<file path="src/rtl/spi_clk_sched.sv">
// ---------------------------------------------------------------------------
// spi_clk_sched
//
// Controller for the SPI clock PLL and its downstream clock-select mux, running
// in the 25 MHz reference domain. It pulses the PLL reset and waits for lock,
// re-resetting on timeout. It then arbitrates N_REQ requesters round-robin.
// Each requester asks for one of four SPI clock rates. Before a grant the mux
// output is gated off, reselected, allowed to settle and gated back on, so the
// SPI engine never sees a runt clock.
//
// Ports:
//   i_clk_25        in   25 MHz reference clock (only clock)
//   i_rst_n         in   synchronous active-low reset
//   i_pll_lock      in   PLL lock, asynchronous (2-flop synchronised here)
//   o_pll_rst       out  active-high PLL reset
//   i_req           in   [N_REQ]   level request per requester
//   i_req_speed     in   [2*N_REQ] speed per requester, bits [2i+1:2i]
//                        (0=5, 1=20, 2=80, 3=160 MHz)
//   o_grant         out  [N_REQ]   one-hot grant, or zero
//   o_clk_sel       out  [2]       clock mux select, same encoding as speed
//   o_clk_en        out  clock gate enable for the mux output
//   o_ready         out  PLL locked and scheduler operational
//   o_relock_count  out  [8]       saturating count of PLL re-resets
// ---------------------------------------------------------------------------
module spi_clk_sched #(
    parameter int unsigned N_REQ         = 2,
    parameter int unsigned RST_CYCLES    = 16,
    parameter int unsigned SETTLE_CYCLES = 4,
    parameter int unsigned LOCK_TIMEOUT  = 1024
) (
    input  logic                 i_clk_25,
    input  logic                 i_rst_n,
    input  logic                 i_pll_lock,
    output logic                 o_pll_rst,
    input  logic [N_REQ-1:0]     i_req,
    input  logic [2*N_REQ-1:0]   i_req_speed,
    output logic [N_REQ-1:0]     o_grant,
    output logic [1:0]           o_clk_sel,
    output logic                 o_clk_en,
    output logic                 o_ready,
    output logic [7:0]           o_relock_count
);

    // ------------------------------------------------------------------
    // Sizing
    // ------------------------------------------------------------------
    localparam int unsigned OWN_W     = (N_REQ > 1) ? $clog2(N_REQ) : 1;
    localparam int unsigned CNT_MAX_A = (RST_CYCLES > SETTLE_CYCLES) ? RST_CYCLES : SETTLE_CYCLES;
    localparam int unsigned CNT_MAX   = (CNT_MAX_A > LOCK_TIMEOUT) ? CNT_MAX_A : LOCK_TIMEOUT;
    localparam int unsigned CNT_W     = $clog2(CNT_MAX + 1);

    localparam logic [CNT_W-1:0] RST_LAST    = CNT_W'(RST_CYCLES - 1);
    localparam logic [CNT_W-1:0] SETTLE_LAST = CNT_W'(SETTLE_CYCLES - 1);
    localparam logic [CNT_W-1:0] LOCK_LAST   = CNT_W'(LOCK_TIMEOUT - 1);
    localparam logic [CNT_W-1:0] CNT_ONE     = CNT_W'(1);
    localparam logic [OWN_W-1:0] OWN_LAST    = OWN_W'(N_REQ - 1);
    localparam logic [OWN_W-1:0] OWN_ONE     = OWN_W'(1);
    localparam logic [N_REQ-1:0] GRANT_BIT0  = {{(N_REQ-1){1'b0}}, 1'b1};

    // ------------------------------------------------------------------
    // FSM state encoding
    // ------------------------------------------------------------------
    localparam logic [2:0] S_PLL_RST   = 3'd0;
    localparam logic [2:0] S_WAIT_LOCK = 3'd1;
    localparam logic [2:0] S_IDLE      = 3'd2;
    localparam logic [2:0] S_GATE_OFF  = 3'd3;
    localparam logic [2:0] S_SWITCH    = 3'd4;
    localparam logic [2:0] S_GRANTED   = 3'd5;

    // ------------------------------------------------------------------
    // Registers
    // ------------------------------------------------------------------
    logic [2:0]        r_state;
    logic [CNT_W-1:0]  r_cnt;
    logic [1:0]        r_lock_sync;
    logic              r_pll_rst;
    logic [N_REQ-1:0]  r_grant;
    logic [1:0]        r_clk_sel;
    logic              r_clk_en;
    logic              r_ready;
    logic [7:0]        r_relock;
    logic [OWN_W-1:0]  r_ptr;
    logic [OWN_W-1:0]  r_owner;
    logic [1:0]        r_speed;

    // ------------------------------------------------------------------
    // Combinational helpers
    // ------------------------------------------------------------------
    logic              w_lock_s;
    logic              w_any_req;
    logic              w_found_hi;
    logic              w_found_lo;
    logic [OWN_W-1:0]  w_hi;
    logic [OWN_W-1:0]  w_lo;
    logic [OWN_W-1:0]  w_pick;
    logic [1:0]        w_pick_spd;
    logic              w_owner_req;
    logic [OWN_W-1:0]  w_next_ptr;
    logic [7:0]        w_relock_inc;

    assign w_lock_s  = r_lock_sync[1];
    assign w_any_req = |i_req;

    // Round robin: the first set request at or after the pointer wins; if
    // none exists there, the first set request below the pointer wins. This
    // is the same as a wrapping scan that starts at the pointer.
    always_comb begin
        w_found_hi = 1'b0;
        w_found_lo = 1'b0;
        w_hi       = '0;
        w_lo       = '0;
        for (int unsigned i = 0; i < N_REQ; i++) begin
            if (i_req[i]) begin
                if (OWN_W'(i) >= r_ptr) begin
                    if (!w_found_hi) begin
                        w_found_hi = 1'b1;
                        w_hi       = OWN_W'(i);
                    end
                end else if (!w_found_lo) begin
                    w_found_lo = 1'b1;
                    w_lo       = OWN_W'(i);
                end
            end
        end
        w_pick = w_found_hi ? w_hi : w_lo;
    end

    // Speed field of the candidate owner and request level of the
    // current owner.
    always_comb begin
        w_pick_spd  = '0;
        w_owner_req = 1'b0;
        for (int unsigned i = 0; i < N_REQ; i++) begin
            if (OWN_W'(i) == w_pick) begin
                w_pick_spd = i_req_speed[2*i +: 2];
            end
            if (OWN_W'(i) == r_owner) begin
                w_owner_req = i_req[i];
            end
        end
    end

    assign w_next_ptr   = (r_owner == OWN_LAST) ? '0 : r_owner + OWN_ONE;
    assign w_relock_inc = (r_relock == 8'hFF) ? 8'hFF : r_relock + 8'd1;

    // ------------------------------------------------------------------
    // Main sequential block
    // ------------------------------------------------------------------
    always_ff @(posedge i_clk_25) begin
        if (!i_rst_n) begin
            r_state     <= S_PLL_RST;
            r_cnt       <= '0;
            r_lock_sync <= '0;
            r_pll_rst   <= 1'b1;
            r_grant     <= '0;
            r_clk_sel   <= '0;
            r_clk_en    <= 1'b0;
            r_ready     <= 1'b0;
            r_relock    <= '0;
            r_ptr       <= '0;
            r_owner     <= '0;
            r_speed     <= '0;
        end else begin
            r_lock_sync <= {r_lock_sync[0], i_pll_lock};

            case (r_state)
                S_PLL_RST: begin
                    r_pll_rst <= 1'b1;
                    if (r_cnt == RST_LAST) begin
                        r_state   <= S_WAIT_LOCK;
                        r_pll_rst <= 1'b0;
                        r_cnt     <= '0;
                    end else begin
                        r_cnt <= r_cnt + CNT_ONE;
                    end
                end

                S_WAIT_LOCK: begin
                    if (w_lock_s) begin
                        r_state <= S_IDLE;
                        r_ready <= 1'b1;
                        r_cnt   <= '0;
                    end else if (r_cnt == LOCK_LAST) begin
                        r_state   <= S_PLL_RST;
                        r_pll_rst <= 1'b1;
                        r_cnt     <= '0;
                        r_relock  <= w_relock_inc;
                    end else begin
                        r_cnt <= r_cnt + CNT_ONE;
                    end
                end

                S_IDLE, S_GATE_OFF, S_SWITCH, S_GRANTED: begin
                    if (!w_lock_s) begin
                        // Lock loss overrides every other transition in the
                        // operational states.
                        r_state   <= S_PLL_RST;
                        r_cnt     <= '0;
                        r_pll_rst <= 1'b1;
                        r_grant   <= '0;
                        r_clk_en  <= 1'b0;
                        r_ready   <= 1'b0;
                        r_relock  <= w_relock_inc;
                    end else begin
                        case (r_state)
                            S_IDLE: begin
                                if (w_any_req) begin
                                    r_owner <= w_pick;
                                    r_speed <= w_pick_spd;
                                    r_cnt   <= '0;
                                    // Clock already running at the wanted
                                    // rate: skip the gate/switch sequence.
                                    if ((w_pick_spd == r_clk_sel) && r_clk_en) begin
                                        r_state <= S_GRANTED;
                                        r_grant <= GRANT_BIT0 << w_pick;
                                    end else begin
                                        r_state  <= S_GATE_OFF;
                                        r_clk_en <= 1'b0;
                                    end
                                end
                            end

                            S_GATE_OFF: begin
                                r_clk_en <= 1'b0;
                                if (r_cnt == SETTLE_LAST) begin
                                    r_state   <= S_SWITCH;
                                    r_cnt     <= '0;
                                    r_clk_sel <= r_speed;
                                end else begin
                                    r_cnt <= r_cnt + CNT_ONE;
                                end
                            end

                            S_SWITCH: begin
                                if (r_cnt == SETTLE_LAST) begin
                                    r_state  <= S_GRANTED;
                                    r_cnt    <= '0;
                                    r_clk_en <= 1'b1;
                                    r_grant  <= GRANT_BIT0 << r_owner;
                                end else begin
                                    r_clk_en <= 1'b0;
                                    r_cnt    <= r_cnt + CNT_ONE;
                                end
                            end

                            S_GRANTED: begin
                                // Speed changes from the owner are ignored
                                // here; the clock stays enabled after release.
                                if (!w_owner_req) begin
                                    r_state <= S_IDLE;
                                    r_grant <= '0;
                                    r_ptr   <= w_next_ptr;
                                end
                            end

                            default: begin
                                r_state <= S_PLL_RST;
                            end
                        endcase
                    end
                end

                default: begin
                    r_state   <= S_PLL_RST;
                    r_cnt     <= '0;
                    r_pll_rst <= 1'b1;
                    r_grant   <= '0;
                    r_clk_en  <= 1'b0;
                    r_ready   <= 1'b0;
                end
            endcase
        end
    end

    // ------------------------------------------------------------------
    // Outputs (all registered)
    // ------------------------------------------------------------------
    assign o_pll_rst      = r_pll_rst;
    assign o_grant        = r_grant;
    assign o_clk_sel      = r_clk_sel;
    assign o_clk_en       = r_clk_en;
    assign o_ready        = r_ready;
    assign o_relock_count = r_relock;

endmodule

</file>
<file path="config.mk">
export PLATFORM = asap7
export DESIGN_NAME = spi_clk_sched
export DESIGN_NICKNAME = d
export VERILOG_FILES = /design/src/rtl/spi_clk_sched.sv
export SDC_FILE = /design/constraint.sdc
export NUM_CORES = 1
export LEC_CHECK = 0
export BUFFER_PORTS_ARGS = -buffer_cell BUFx2_ASAP7_75t_R
export CORE_UTILIZATION = 60
export CORNER = WC
export CTS_BUF_LIST = BUFx4_ASAP7_75t_R BUFx8_ASAP7_75t_R
export DETAILED_ROUTE_END_ITERATION = 16
export MAX_ROUTING_LAYER = M5
export PLACE_DENSITY = 0.91
export SLEW_MARGIN = 20
export SYNTH_ARGS = -nofsm -noshare
export SYNTH_HDL_FRONTEND = slang
export SYNTH_SLANG_ARGS = --single-unit
export TNS_END_PERCENT = 10
</file>
<file path="constraint.sdc">
# times in ps, capacitances in fF
create_clock -name i_clk_25 -period 1075 [get_ports i_clk_25]
set_input_delay 161.25 -clock i_clk_25 [delete_from_list [all_inputs] [get_ports i_clk_25]]
set_output_delay 161.25 -clock i_clk_25 [all_outputs]
set_load 10 [all_outputs]
</file>
**Word level (Yosys, flattened, before mapping)**

Index checks and enable logic that the tools add are counted.

- Bitwise operators: 3
- Reduce and logical (&&, ||, !) cells: 17
- Equality and inequality tests: 25
- Mux-type cells: 54
- $add $sub $neg: 3
- Shift operators: 2
- $lt $le $gt $ge: 1

Operators by type and width:

| kind | number |
|---|---|
| 11-bit 2-to-1 mux | 6 |
| 11-bit case mux with 3 select lines | 1 |
| 8-bit 2-to-1 mux | 4 |
| 4-bit != test (second input constant) | 7 |
| 3-bit 2-to-1 mux | 9 |
| 11-bit case mux with 2 select lines | 1 |
| 4-bit AND reduction | 5 |
| 1-bit 2-to-1 mux | 18 |
| 8-bit case mux with 2 select lines | 1 |
| 2-bit 2-to-1 mux | 6 |
| 3-bit case mux with 4 select lines | 1 |
| 6-bit AND reduction | 2 |
| 11-bit by 1-bit adder with 11-bit output (second input constant) | 1 |
| 11-bit by 10-bit equality test with 1-bit output (second input constant) | 1 |
| 11-bit by 2-bit equality test with 1-bit output (second input constant) | 1 |
| 11-bit by 4-bit equality test with 1-bit output (second input constant) | 1 |
| 2-bit != test (second input constant) | 5 |
| 5-bit != test (second input constant) | 2 |
| 1-bit case mux with 3 select lines | 3 |
| 3-bit case mux with 3 select lines | 1 |
| 8-bit by 1-bit adder with 8-bit output (second input constant) | 1 |
| 8-bit equality test (second input constant) | 1 |
| 3-bit by 2-bit equality test with 1-bit output (second input constant) | 2 |
| 3-bit equality test (second input constant) | 2 |
| 17 further kinds | 23 |

- Logic and storage cells: 117
- Output and inout port bits: 15
- Register bits after elaboration: 35

**Logic depth before layout (Yosys ltp)**

Gate-level depths: netlist (run 1).

- Depth in word-level cells: 14
- Depth in mapped cells: 10
- Depth with buffers taken out: 6

**Worst setup path after synthesis (run 1)**

OpenSTA, ideal clock, no wires.

- Kind: input port to flip-flop
- Start point: input i_req[0]
- End point: register r_grant[0] (netlist: o_grant[0])
- Required time: 1066.5 ps
- Path buffers: 3
- Arrival time: 548.8 ps
- Cell stages on the path: 9
- Setup slack: 517.7 ps
- Cell sequence: BUFx2 > NAND2x1 > BUFx2 > AOI211x1 > OR4x1 > AO31x2 > AO21x1 > OA211x2 > BUFx2

- Word-level cells in the longest chain between the ends: 10
- Elaborated cells on any way between the ends: 20
- Those cells by class: 4 x eq/ne; 1 x shift; 12 x mux; 3 x reduce/logical

Ends and longest elaborated chain:

| item | line | text |
|---|---|---|
| start: declaration | 35 | `input logic [N_REQ-1:0] i_req,` |
| 1-bit 2-to-1 mux | 113 | `if (i_req[i]) begin` |
| 1-bit 2-to-1 mux | 115 | `if (!w_found_hi) begin` |
| 1-bit 2-to-1 mux | 113 |  |
| 1-bit 2-to-1 mux | 125 | `w_pick = w_found_hi ? w_hi : w_lo;` |
| 1-bit by 1-bit left shift with 2-bit output | 215 | `r_grant <= GRANT_BIT0 << w_pick;` |
| 2-bit 2-to-1 mux | 213 | `if ((w_pick_spd == r_clk_sel) && r_clk_en) begin` |
| 2-bit 2-to-1 mux | 207 | `if (w_any_req) begin` |
| 2-bit case mux with 3 select lines | 205 | `case (r_state)` |
| 2-bit 2-to-1 mux | 194 | `if (!w_lock_s) begin` |
| 2-bit case mux with 2 select lines | 166 | `case (r_state)` |
| end signal: assignment | 215 |  |
| end signal: assignment | 239 | `r_grant <= GRANT_BIT0 << r_owner;` |
| end: declaration | 77 | `logic [N_REQ-1:0] r_grant;` |

Several ways; a longest one is shown, not always the timed one. The select of a mux whose other input is x is not followed.
A chain may end at the register's enable or synchronous reset.

**Final worst setup path (run 1)**

- Start point: register r_cnt[0]
- End point: register r_relock[2] (netlist: o_relock_count[2])

- Word-level cells in the longest chain between the ends: 3

Ends and longest elaborated chain:

| item | line | text |
|---|---|---|
| start: declaration | 74 | `logic [CNT_W-1:0] r_cnt;` |
| start signal: assignment | 174 | `r_cnt <= r_cnt + CNT_ONE;` |
| start signal: assignment | 189 | `r_cnt <= r_cnt + CNT_ONE;` |
| start signal: assignment | 230 | `r_cnt <= r_cnt + CNT_ONE;` |
| 11-bit by 10-bit equality test with 1-bit output | 183 | `end else if (r_cnt == LOCK_LAST) begin` |
| 2-bit != test (no line) | -- |  |
| 4-bit AND reduction (no line) | -- |  |
| end signal: assignment | 187 | `r_relock <= w_relock_inc;` |
| end signal: assignment | 203 | `r_relock <= w_relock_inc;` |
| end: declaration | 81 | `logic [7:0] r_relock;` |

No other way between the ends.

==> results.cfg, run 1 <==
[drt]
drcViolationCount = 0
ant_nets = 0
dr_wl_m3_um = 262
vias = 2376
wirelength_um = 540
firstDrtPassIters = 4
m2Wirelength_um = 217
viasPerCell = 7.01
wl_per_cell_um = 1.59
drt_iter0_drc = 92
m4_wirelength_um = 44

[synth]
yosysWarningCount = 1
synth.avg_cell_area_um2 = 0.117
synthCells = 283
synthTopCellsByCount = 38 x INVx1, 35 x DFFHQNx1, 25 x BUFx2
synth_top_cell_area_share_pct = 30.9
ys.flop_type = DFFHQNx1
yosysUniqueCellTypes = 31
syn_nets = 292
syn_area_um2 = 33.1
synth-seq-cells = 35
yosys-top-cells-area = DFFHQNx1 31%, NAND2x1 6.3%, OA211x2 6.3%
yosys.area.top_type = DFFHQNx1
ys_seq_area_share_pct = 30.9
ys_async_sr_fraction_pct = 0
post-synth-top-count-cell = INVx1

[die]
dieArea_um2 = 88.8
initial_utilization_pct = 61.8
rows = 27
io_pins = 24
core_um2 = 53.5
die_h_um = 9.42
chipWidth_um = 9.42

[timing]
fin_skew_ps = 5.11
setup_viol = 0
drv_slew = 0
timing.final.crit_share_pct = 52.2
fmax_mhz = 1780
slew_headroom_pct = 31.9
hold_viol = 0
hold_ws_ps = 88.2
worst_pin_slew_ps = 218
setup_ws_ps = 514
rsz0062_at_grt = false
final.setup.tns_ps = 0
final.min_clock_period_ps = 561

[power]
clockPowerShare_pct = 17.3
seq_power_share_pct = 40.1
sw_frac_of_total_pct = 39.6
p_sw_mw = 0.0427
comb_power_share_pct = 42.6
p_int_mw = 0.0648
vdd.ir_drop.worst_mv = 1.12
powerDensity_nw_per_um2 = 3120
leakagePower_nw = 439

[clock_network]
numCtsBuffers = 5
cts-root-buf = BUFx4
clkSlewWorstSetupHoldPaths_ps = 35
hold_buffers = 0
clock_latency_ps = 81
cts_tree = done
cts.path.max_buffers = 2
cts_num_sinks = 35
ctsResizeCount = 0
post-cts-setup-buffers = 0
cts.htree.levels = 2

[worst_setup_path]
reg2reg_to = o_relock_count[2]$_SDFFE_PN0P_
regToRegSetupSlack_ps = 514
required_ps = 1152
cp-end-kind = flip-flop
r2r_cells = 6
crit_arrival_ps = 638
r2r-start = r_cnt[0]$_SDFFE_PN0P_
path_class = flip-flop to flip-flop
critPathCapture = o_relock_count[2]$_SDFFE_PN0P_
worstSetupStartpoint = r_cnt[0]$_SDFFE_PN0P_
startpoint_type = flip-flop
path_max_fanout = 7

[run_status]
status = complete, no violations

[flow_run]
drv_cap = 0

[placement]
dp_hpwl_um = 388
port_buffers = 23
postPlaceCellArea_um2 = 33.9
place.gp.congestion = 0.571
place_ws_ps = 512

[cells_and_area]
final_nets = 293
antennaDiodeCount = 0
stdcell_area_um2 = 34.6
drive_above_1_share_pct = 28.8
area_growth_pct = 4.63

[worst_hold_path]
min_path_type = flip-flop to flip-flop

[global_routing]
grt_usage_pct = 10.4
grt_pass1_wl_um = 928
grt-ovfl-total = 0
grt_max_degree = 29
grt_pass1_vias = 2191
[how the worst min path moves through the flow]
stage / slack (ps) / cells after the start / end / from
finish: 88 / 2 / r_lock_sync[1]$_SDFF_PN0_ / r_lock_sync[0]$_SDFF_PN0_
detailed placement: 92 / 2 / r_lock_sync[1]$_SDFF_PN0_ / r_lock_sync[0]$_SDFF_PN0_
floorplan: 90 / 2 / r_lock_sync[1]$_SDFF_PN0_ / r_lock_sync[0]$_SDFF_PN0_
CTS: 88 / 2 / r_lock_sync[1]$_SDFF_PN0_ / r_lock_sync[0]$_SDFF_PN0_
global route: 90 / 2 / r_lock_sync[1]$_SDFF_PN0_ / r_lock_sync[0]$_SDFF_PN0_
global placement: 92 / 2 / r_lock_sync[1]$_SDFF_PN0_ / r_lock_sync[0]$_SDFF_PN0_
[per-stage QoR]
stage | util (%) | total power [mW] | cells
after CTS | 64.6 | 0.108 | 339
after detailed placement | 63.2 | 0.0899 | 331
after global placement | 63.2 | 0.0893 | 331
after global routing | 64.6 | 0.111 | 339
after floorplan | - | 0.0914 | 283
final | 64.6 | 0.108 | 339
[per-layer routing]
metal,GRT usage [%],part of all wire [%],vias to the layer above
M4,2.52,8.1,20
M7,-,0,-
M6,-,0,0
M3,15.6,49,109
M2,18.0,40,1268
M1,-,-,979
M5,2.48,2.8,0
[critical path: stages (launching register included)]
cell	delay, ps
DFFHQNx1	117
OR4x1	97
OR5x1	88
AO221x1	83
OR2x6	59
OR4x1	57
OA211x2	54
[placed cells by master, fill, tap and decap left out, types with 5 or more instances in the layout]
cell,count
OAI21x1,10
DFFHQNx1,35
NAND2x1,24
OR3x1,17
AOI211x1,5
OR4x1,10
AND2x2,9
AND3x1,18
BUFx2,23
OA21x2,10
BUFx4,5
OA211x2,18
AND4x1,8
NOR2x1,11
AO21x1,11
INVx1,38
[flip-flops by register name (all words and copies together), names as in the netlist]
register and cells:
r_cnt 11, o_relock_count 8, r_state 3, o_clk_sel 2, o_grant 2, r_lock_sync 2, r_speed 2, o_clk_en 1
o_pll_rst 1, o_ready 1, r_owner 1, r_ptr 1
[power groups by stage]
stage	clock network, mW	logic, mW	registers, mW
finish	0.0187	0.0460	0.0433
global placement	0	0.0450	0.0443
detailed placement	0	0.0456	0.0444
global route	0.0198	0.0476	0.0436
CTS	0.0188	0.0457	0.0432
floorplan	0	0.0504	0.0410
[cell families (layout without fill, tap and decap cells)]
family | Yosys count | after routing | synth area share (%)
and+or+nand+nor | 113 | 113 | 32.1
DFF | 35 | 35 | 30.9
buffers and inverters | 67 | 69 | 12.5
xor gates and xnor gates | 2 | 2 | 0.970
AOI/OAI and AO/OA | 66 | 66 | 23.6
[layout make-up]
cell class / instances / area, um^2
multi-input combinational: 181 / 18.7
sequential: 35 / 10.2
timing repair buffer: 23 / 1.68
fill: 304 / 18.9
inverter: 38 / 1.66
tap: 54 / 1.57
clock buffer: 5 / 0.510
clock inverter: 3 / 0.233
(Power assumes the default switching activity.)
==> run 2: changes to the inputs <==
clock period = 545 ps   (was 1075 ps; I/O delays follow)
==> run 2 against run 1 <==
  * Setup slack got worse by 470 ps
  * Combinational power grew 110%
  * Worst hold slack worse by 59 ps
  * Register-to-register slack got worse by 470 ps
  * Largest cell class unchanged
  * Highest routed layer unchanged
==> results.cfg, run 2 (synthesized netlist as in run 1, its figures left out) <==
[clock_network]
cts.htree.levels = 2
cts-root-buf = BUFx4
numCtsBuffers = 5
cts_num_sinks = 35
post-cts-setup-buffers = 0
cts.path.max_buffers = 2
clkSlewWorstSetupHoldPaths_ps = 32
cts_tree = done
clock_latency_ps = 79
ctsResizeCount = 0
hold_buffers = 0

[cells_and_area]
largest_reg_flops = 11
fin_util_pct = 66.5
antennaDiodeCount = 0
top_register = r_cnt
area_growth_pct = 7.72
drive_above_1_share_pct = 31.4
final_nets = 304
multiInputGateArea_um2 = 18.7
layout_commonest_cell = INVx1
mostFrequentLayoutCells = 38 x INVx1, 35 x DFFHQNx1, 34 x BUFx2
regArea_um2 = 10.2
fill_cells = 290

[global_routing]
grt_usage_pct = 10.7
grt_max_degree = 29
grt-ovfl-total = 0
grt_pass1_vias = 2301
grt_pass1_wl_um = 962

[timing]
hold_ws_ps = 29.3
final.min_clock_period_ps = 500
timing.final.crit_share_pct = 91.8
slew_headroom_pct = 53.5
fin_skew_ps = 4.57
drv_slew = 0
hold_viol = 0
setup_viol = 0
rsz0062_at_grt = false
fmax_mhz = 2000
final.setup.tns_ps = 0
worst_pin_slew_ps = 149

[worst_setup_path]
crit_slowest_cell = DFFHQNx1
reg2reg_to = o_relock_count[2]$_SDFFE_PN0P_
cpPeakStageDelay_ps = 106
path_class = flip-flop to flip-flop
cp_num_buf_inv = 0
r2r_cells = 6
cp_top_family = simple AND/OR/NAND/NOR gates
cp-end-kind = flip-flop
startpoint_type = flip-flop
r2r-start = r_cnt[7]$_SDFFE_PN0P_
path_max_fanout = 7
required_ps = 619
crit_arrival_ps = 575
crit_path_cell_trace = OR3x1 > OR5x1 > AO221x1 > OR2x6 > OR4x1 > OA211x2
regToRegSetupSlack_ps = 45

[drt]
vias = 2452
viasPerCell = 7.01
drt_iter0_drc = 75
ant_nets = 0
firstDrtPassIters = 3
drcViolationCount = 0
wirelength_um = 550
wl_per_cell_um = 1.57

[flow_run]
drv_cap = 0

[worst_hold_path]
min_path_type = input pin to flip-flop
holdPathStages = 2
hold_end = r_lock_sync[0]$_SDFF_PN0_
worstHoldStart = i_pll_lock

[placement]
port_buffers = 23
dp_hpwl_um = 412
place.gp.congestion = 0.569

[die]
initial_utilization_pct = 61.8
rows = 27
die_h_um = 9.42
chipWidth_um = 9.42
io_pins = 24
core_um2 = 53.5
dieArea_um2 = 88.8

[power]
powerDensity_nw_per_um2 = 6250
leakagePower_nw = 458
vdd.ir_drop.worst_mv = 1.64

[run_status]
status = complete, no violations
run 2: changes by cell type in the layout (fill, tap and decap cells not counted), sizes merged:
cell,delta
BUF,+14
INV,-3
run 2: per-stage QoR:
stage                     setup slack, ps  total power, mW  cells  cell area, um^2
after floorplan                     0.390            0.180    283             33.1
after global placement               57.3            0.179    342             34.7
after detailed placement             48.9            0.180    342             34.7
after CTS                            45.0            0.222    350             35.6
after global routing                 33.6            0.230    350             35.6
final                                44.6            0.223    350             35.6
run 2: how the worst max path moves through the flow:
stage                            start                        endpoint  cells past startpoint
6_report         r_cnt[7]$_SDFFE_PN0P_  o_relock_count[2]$_SDFFE_PN0P_                      6
5_1_grt        r_state[2]$_SDFFE_PN0P_  o_relock_count[2]$_SDFFE_PN0P_                      6
3_3_place_gp     r_cnt[7]$_SDFFE_PN0P_  o_relock_count[2]$_SDFFE_PN0P_                      6
3_5_place_dp     r_cnt[7]$_SDFFE_PN0P_  o_relock_count[2]$_SDFFE_PN0P_                      6
2_1_floorplan    r_cnt[0]$_SDFFE_PN0P_  o_relock_count[2]$_SDFFE_PN0P_                      8
4_1_cts          r_cnt[7]$_SDFFE_PN0P_  o_relock_count[2]$_SDFFE_PN0P_                      6
run 2: cell type report:
cell class	count	share of cell area [%]
Timing Repair Buffer	34	6.96
Inverter	38	4.67
Clock buffer	8	2.70
Sequential cell	35	28.7
Multi-Input combinational cell	181	52.6
Tap cell	54	4.42
run 2: layer usage:
metal / wire length [um] / up-vias / track usage [%]
M4: 47 / 18 / 2.56
M3: 269 / 141 / 16.2
M1: - / 1001 / -
M6: 0 / 0 / -
M5: 18 / 0 / 2.87
M7: 0 / - / -
M2: 214 / 1292 / 18.2
run 2: power by group:
group	leakage, nW	internal, mW	switching [mW]	total (mW)
sequential	90.9	0.0722	0.00807	0.0804
clock	16.5	0.0251	0.0193	0.0444
combinational	350	0.0428	0.0545	0.0977
total	458	0.140	0.0819	0.223
==> run 3: changes to the inputs <==
CORE_ASPECT_RATIO = 0.5   (was not set)
==> run 3 against run 2 <==
  * Core utilization down 0.78 points
  * Register-to-register slack worse by 6 ps
  * Critical path depth did not move
  * Cell count shrank 4.6%
  * Non-clock buffer count unchanged
  * Clock skew decreased by 0.36 ps
  * Sequential cell count stayed put
  * Setup slack worse by 6.3 ps
  * Die area up 2.0%
  * First-iteration DRC count down 16%
  * Sequential power rose by 1%
  * Critical path type unchanged
  * Largest cell class unchanged
  * Highest routed layer unchanged
==> results.cfg, run 3 (synthesized netlist as in run 1, its figures left out) <==
[global_routing]
grt_pass1_vias = 2229
grt_pass1_wl_um = 941
grt_max_degree = 29
grt_usage_pct = 10.4
grt-ovfl-total = 0

[cells_and_area]
final_nets = 304
area_growth_pct = 6.31
largest_reg_flops = 11
fin_cells = 334
mostFrequentLayoutCells = 38 x INVx1, 35 x DFFHQNx1, 34 x BUFx2
drive_above_1_share_pct = 31.4
stdcell_area_um2 = 35.2
antennaDiodeCount = 0
fin_util_pct = 65.7
layout_commonest_cell = INVx1
top_register = r_cnt

[die]
dieArea_um2 = 90.6
core_um2 = 53.5
initial_utilization_pct = 61.8
rows = 19
chipWidth_um = 12.5
die_h_um = 7.25
io_pins = 24

[clock_network]
cts.path.max_buffers = 2
hold_buffers = 0
cts_tree = done
clock_latency_ps = 79
cts.htree.levels = 2
numCtsBuffers = 5
cts-root-buf = BUFx4
post-cts-setup-buffers = 0
clkSlewWorstSetupHoldPaths_ps = 31
cts_num_sinks = 35
ctsResizeCount = 0

[timing]
final.min_clock_period_ps = 507
slew_headroom_pct = 55.9
fin_skew_ps = 4.22
setup_viol = 0
worst_pin_slew_ps = 141
drv_slew = 0
hold_viol = 0
fmax_mhz = 1970
final.setup.tns_ps = 0
timing.final.crit_share_pct = 93.0
rsz0062_at_grt = false

[flow_run]
drv_cap = 0

[power]
leakagePower_nw = 458
comb_power_share_pct = 43.5
sw_frac_of_total_pct = 36.7
vdd.ir_drop.worst_mv = 3.76
seq_power_share_pct = 36.6
clockPowerShare_pct = 19.9
powerDensity_nw_per_um2 = 6320
p_int_mw = 0.140
p_sw_mw = 0.0816

[placement]
placed_cells = 326
port_buffers = 23
postPlaceCellArea_um2 = 34.2
dp_hpwl_um = 423
place.gp.congestion = 0.601

[drt]
vias = 2478
ant_nets = 0
firstDrtPassIters = 4
drcViolationCount = 0
wirelength_um = 559
drt_iter0_drc = 63
wl_per_cell_um = 1.67
viasPerCell = 7.42

[worst_setup_path]
startpoint_type = flip-flop
path_max_fanout = 12
crit_arrival_ps = 582
required_ps = 620
cp-end-kind = flip-flop
path_class = flip-flop to flip-flop

[run_status]
status = complete, no violations

[worst_hold_path]
min_path_type = input pin to flip-flop
run 3: metrics by stage:
step           setup WS (ps)  total power, mW  hold WS (ps)
2_1_floorplan          0.390            0.180          90.1
3_3_place_gp            49.3            0.178          91.6
3_5_place_dp            43.3            0.180          91.3
4_1_cts                 39.2            0.222          28.5
5_1_grt                 21.3            0.229          25.8
6_report                38.3            0.222          29.2
run 3: path summary, 6_finish.rpt:
path | from | cells past startpoint | endpoint | slack [ps]
max | r_state[1]$_SDFFE_PN0P_ | 6 | o_relock_count[2]$_SDFFE_PN0P_ | 38
min | i_pll_lock | 2 | r_lock_sync[0]$_SDFF_PN0_ | 29
max reg2reg | r_state[1]$_SDFFE_PN0P_ | 6 | o_relock_count[2]$_SDFFE_PN0P_ | 38
min reg2reg | r_lock_sync[0]$_SDFF_PN0_ | 2 | r_lock_sync[1]$_SDFF_PN0_ | 89
run 3: power by group through the flow:
stage          registers, mW  logic [mW]  clock network, mW
6_report              0.0814      0.0967             0.0441
5_1_grt               0.0819       0.101             0.0464
4_1_cts               0.0812      0.0964             0.0446
3_5_place_dp          0.0837      0.0960                  0
3_3_place_gp          0.0836      0.0946                  0
2_1_floorplan         0.0808      0.0990                  0
run 3: final cells by class:
class,instances,area (um^2)
sequential,35,10.2
tap,38,1.11
clock buffer,8,0.962
inverter,38,1.66
multi-input combinational,181,18.7
fill,239,18.3
timing repair buffer,34,2.48
run 3: worst max-delay path: stages (launching register included):
cell and delay [ps]:
DFFHQNx1 133, AND3x1 65, OR2x4 56, AO221x1 78, OR2x6 58, OR4x1 58
OA211x2 54
run 3: per-layer routing:
metal	vias up	GRT usage [%]	wire length [um]
M1	1001	-	-
M2	1284	17.8	205
M3	165	16.1	275
M4	28	2.51	58
M5	0	2.50	20
M6	0	-	0
M7	-	-	0
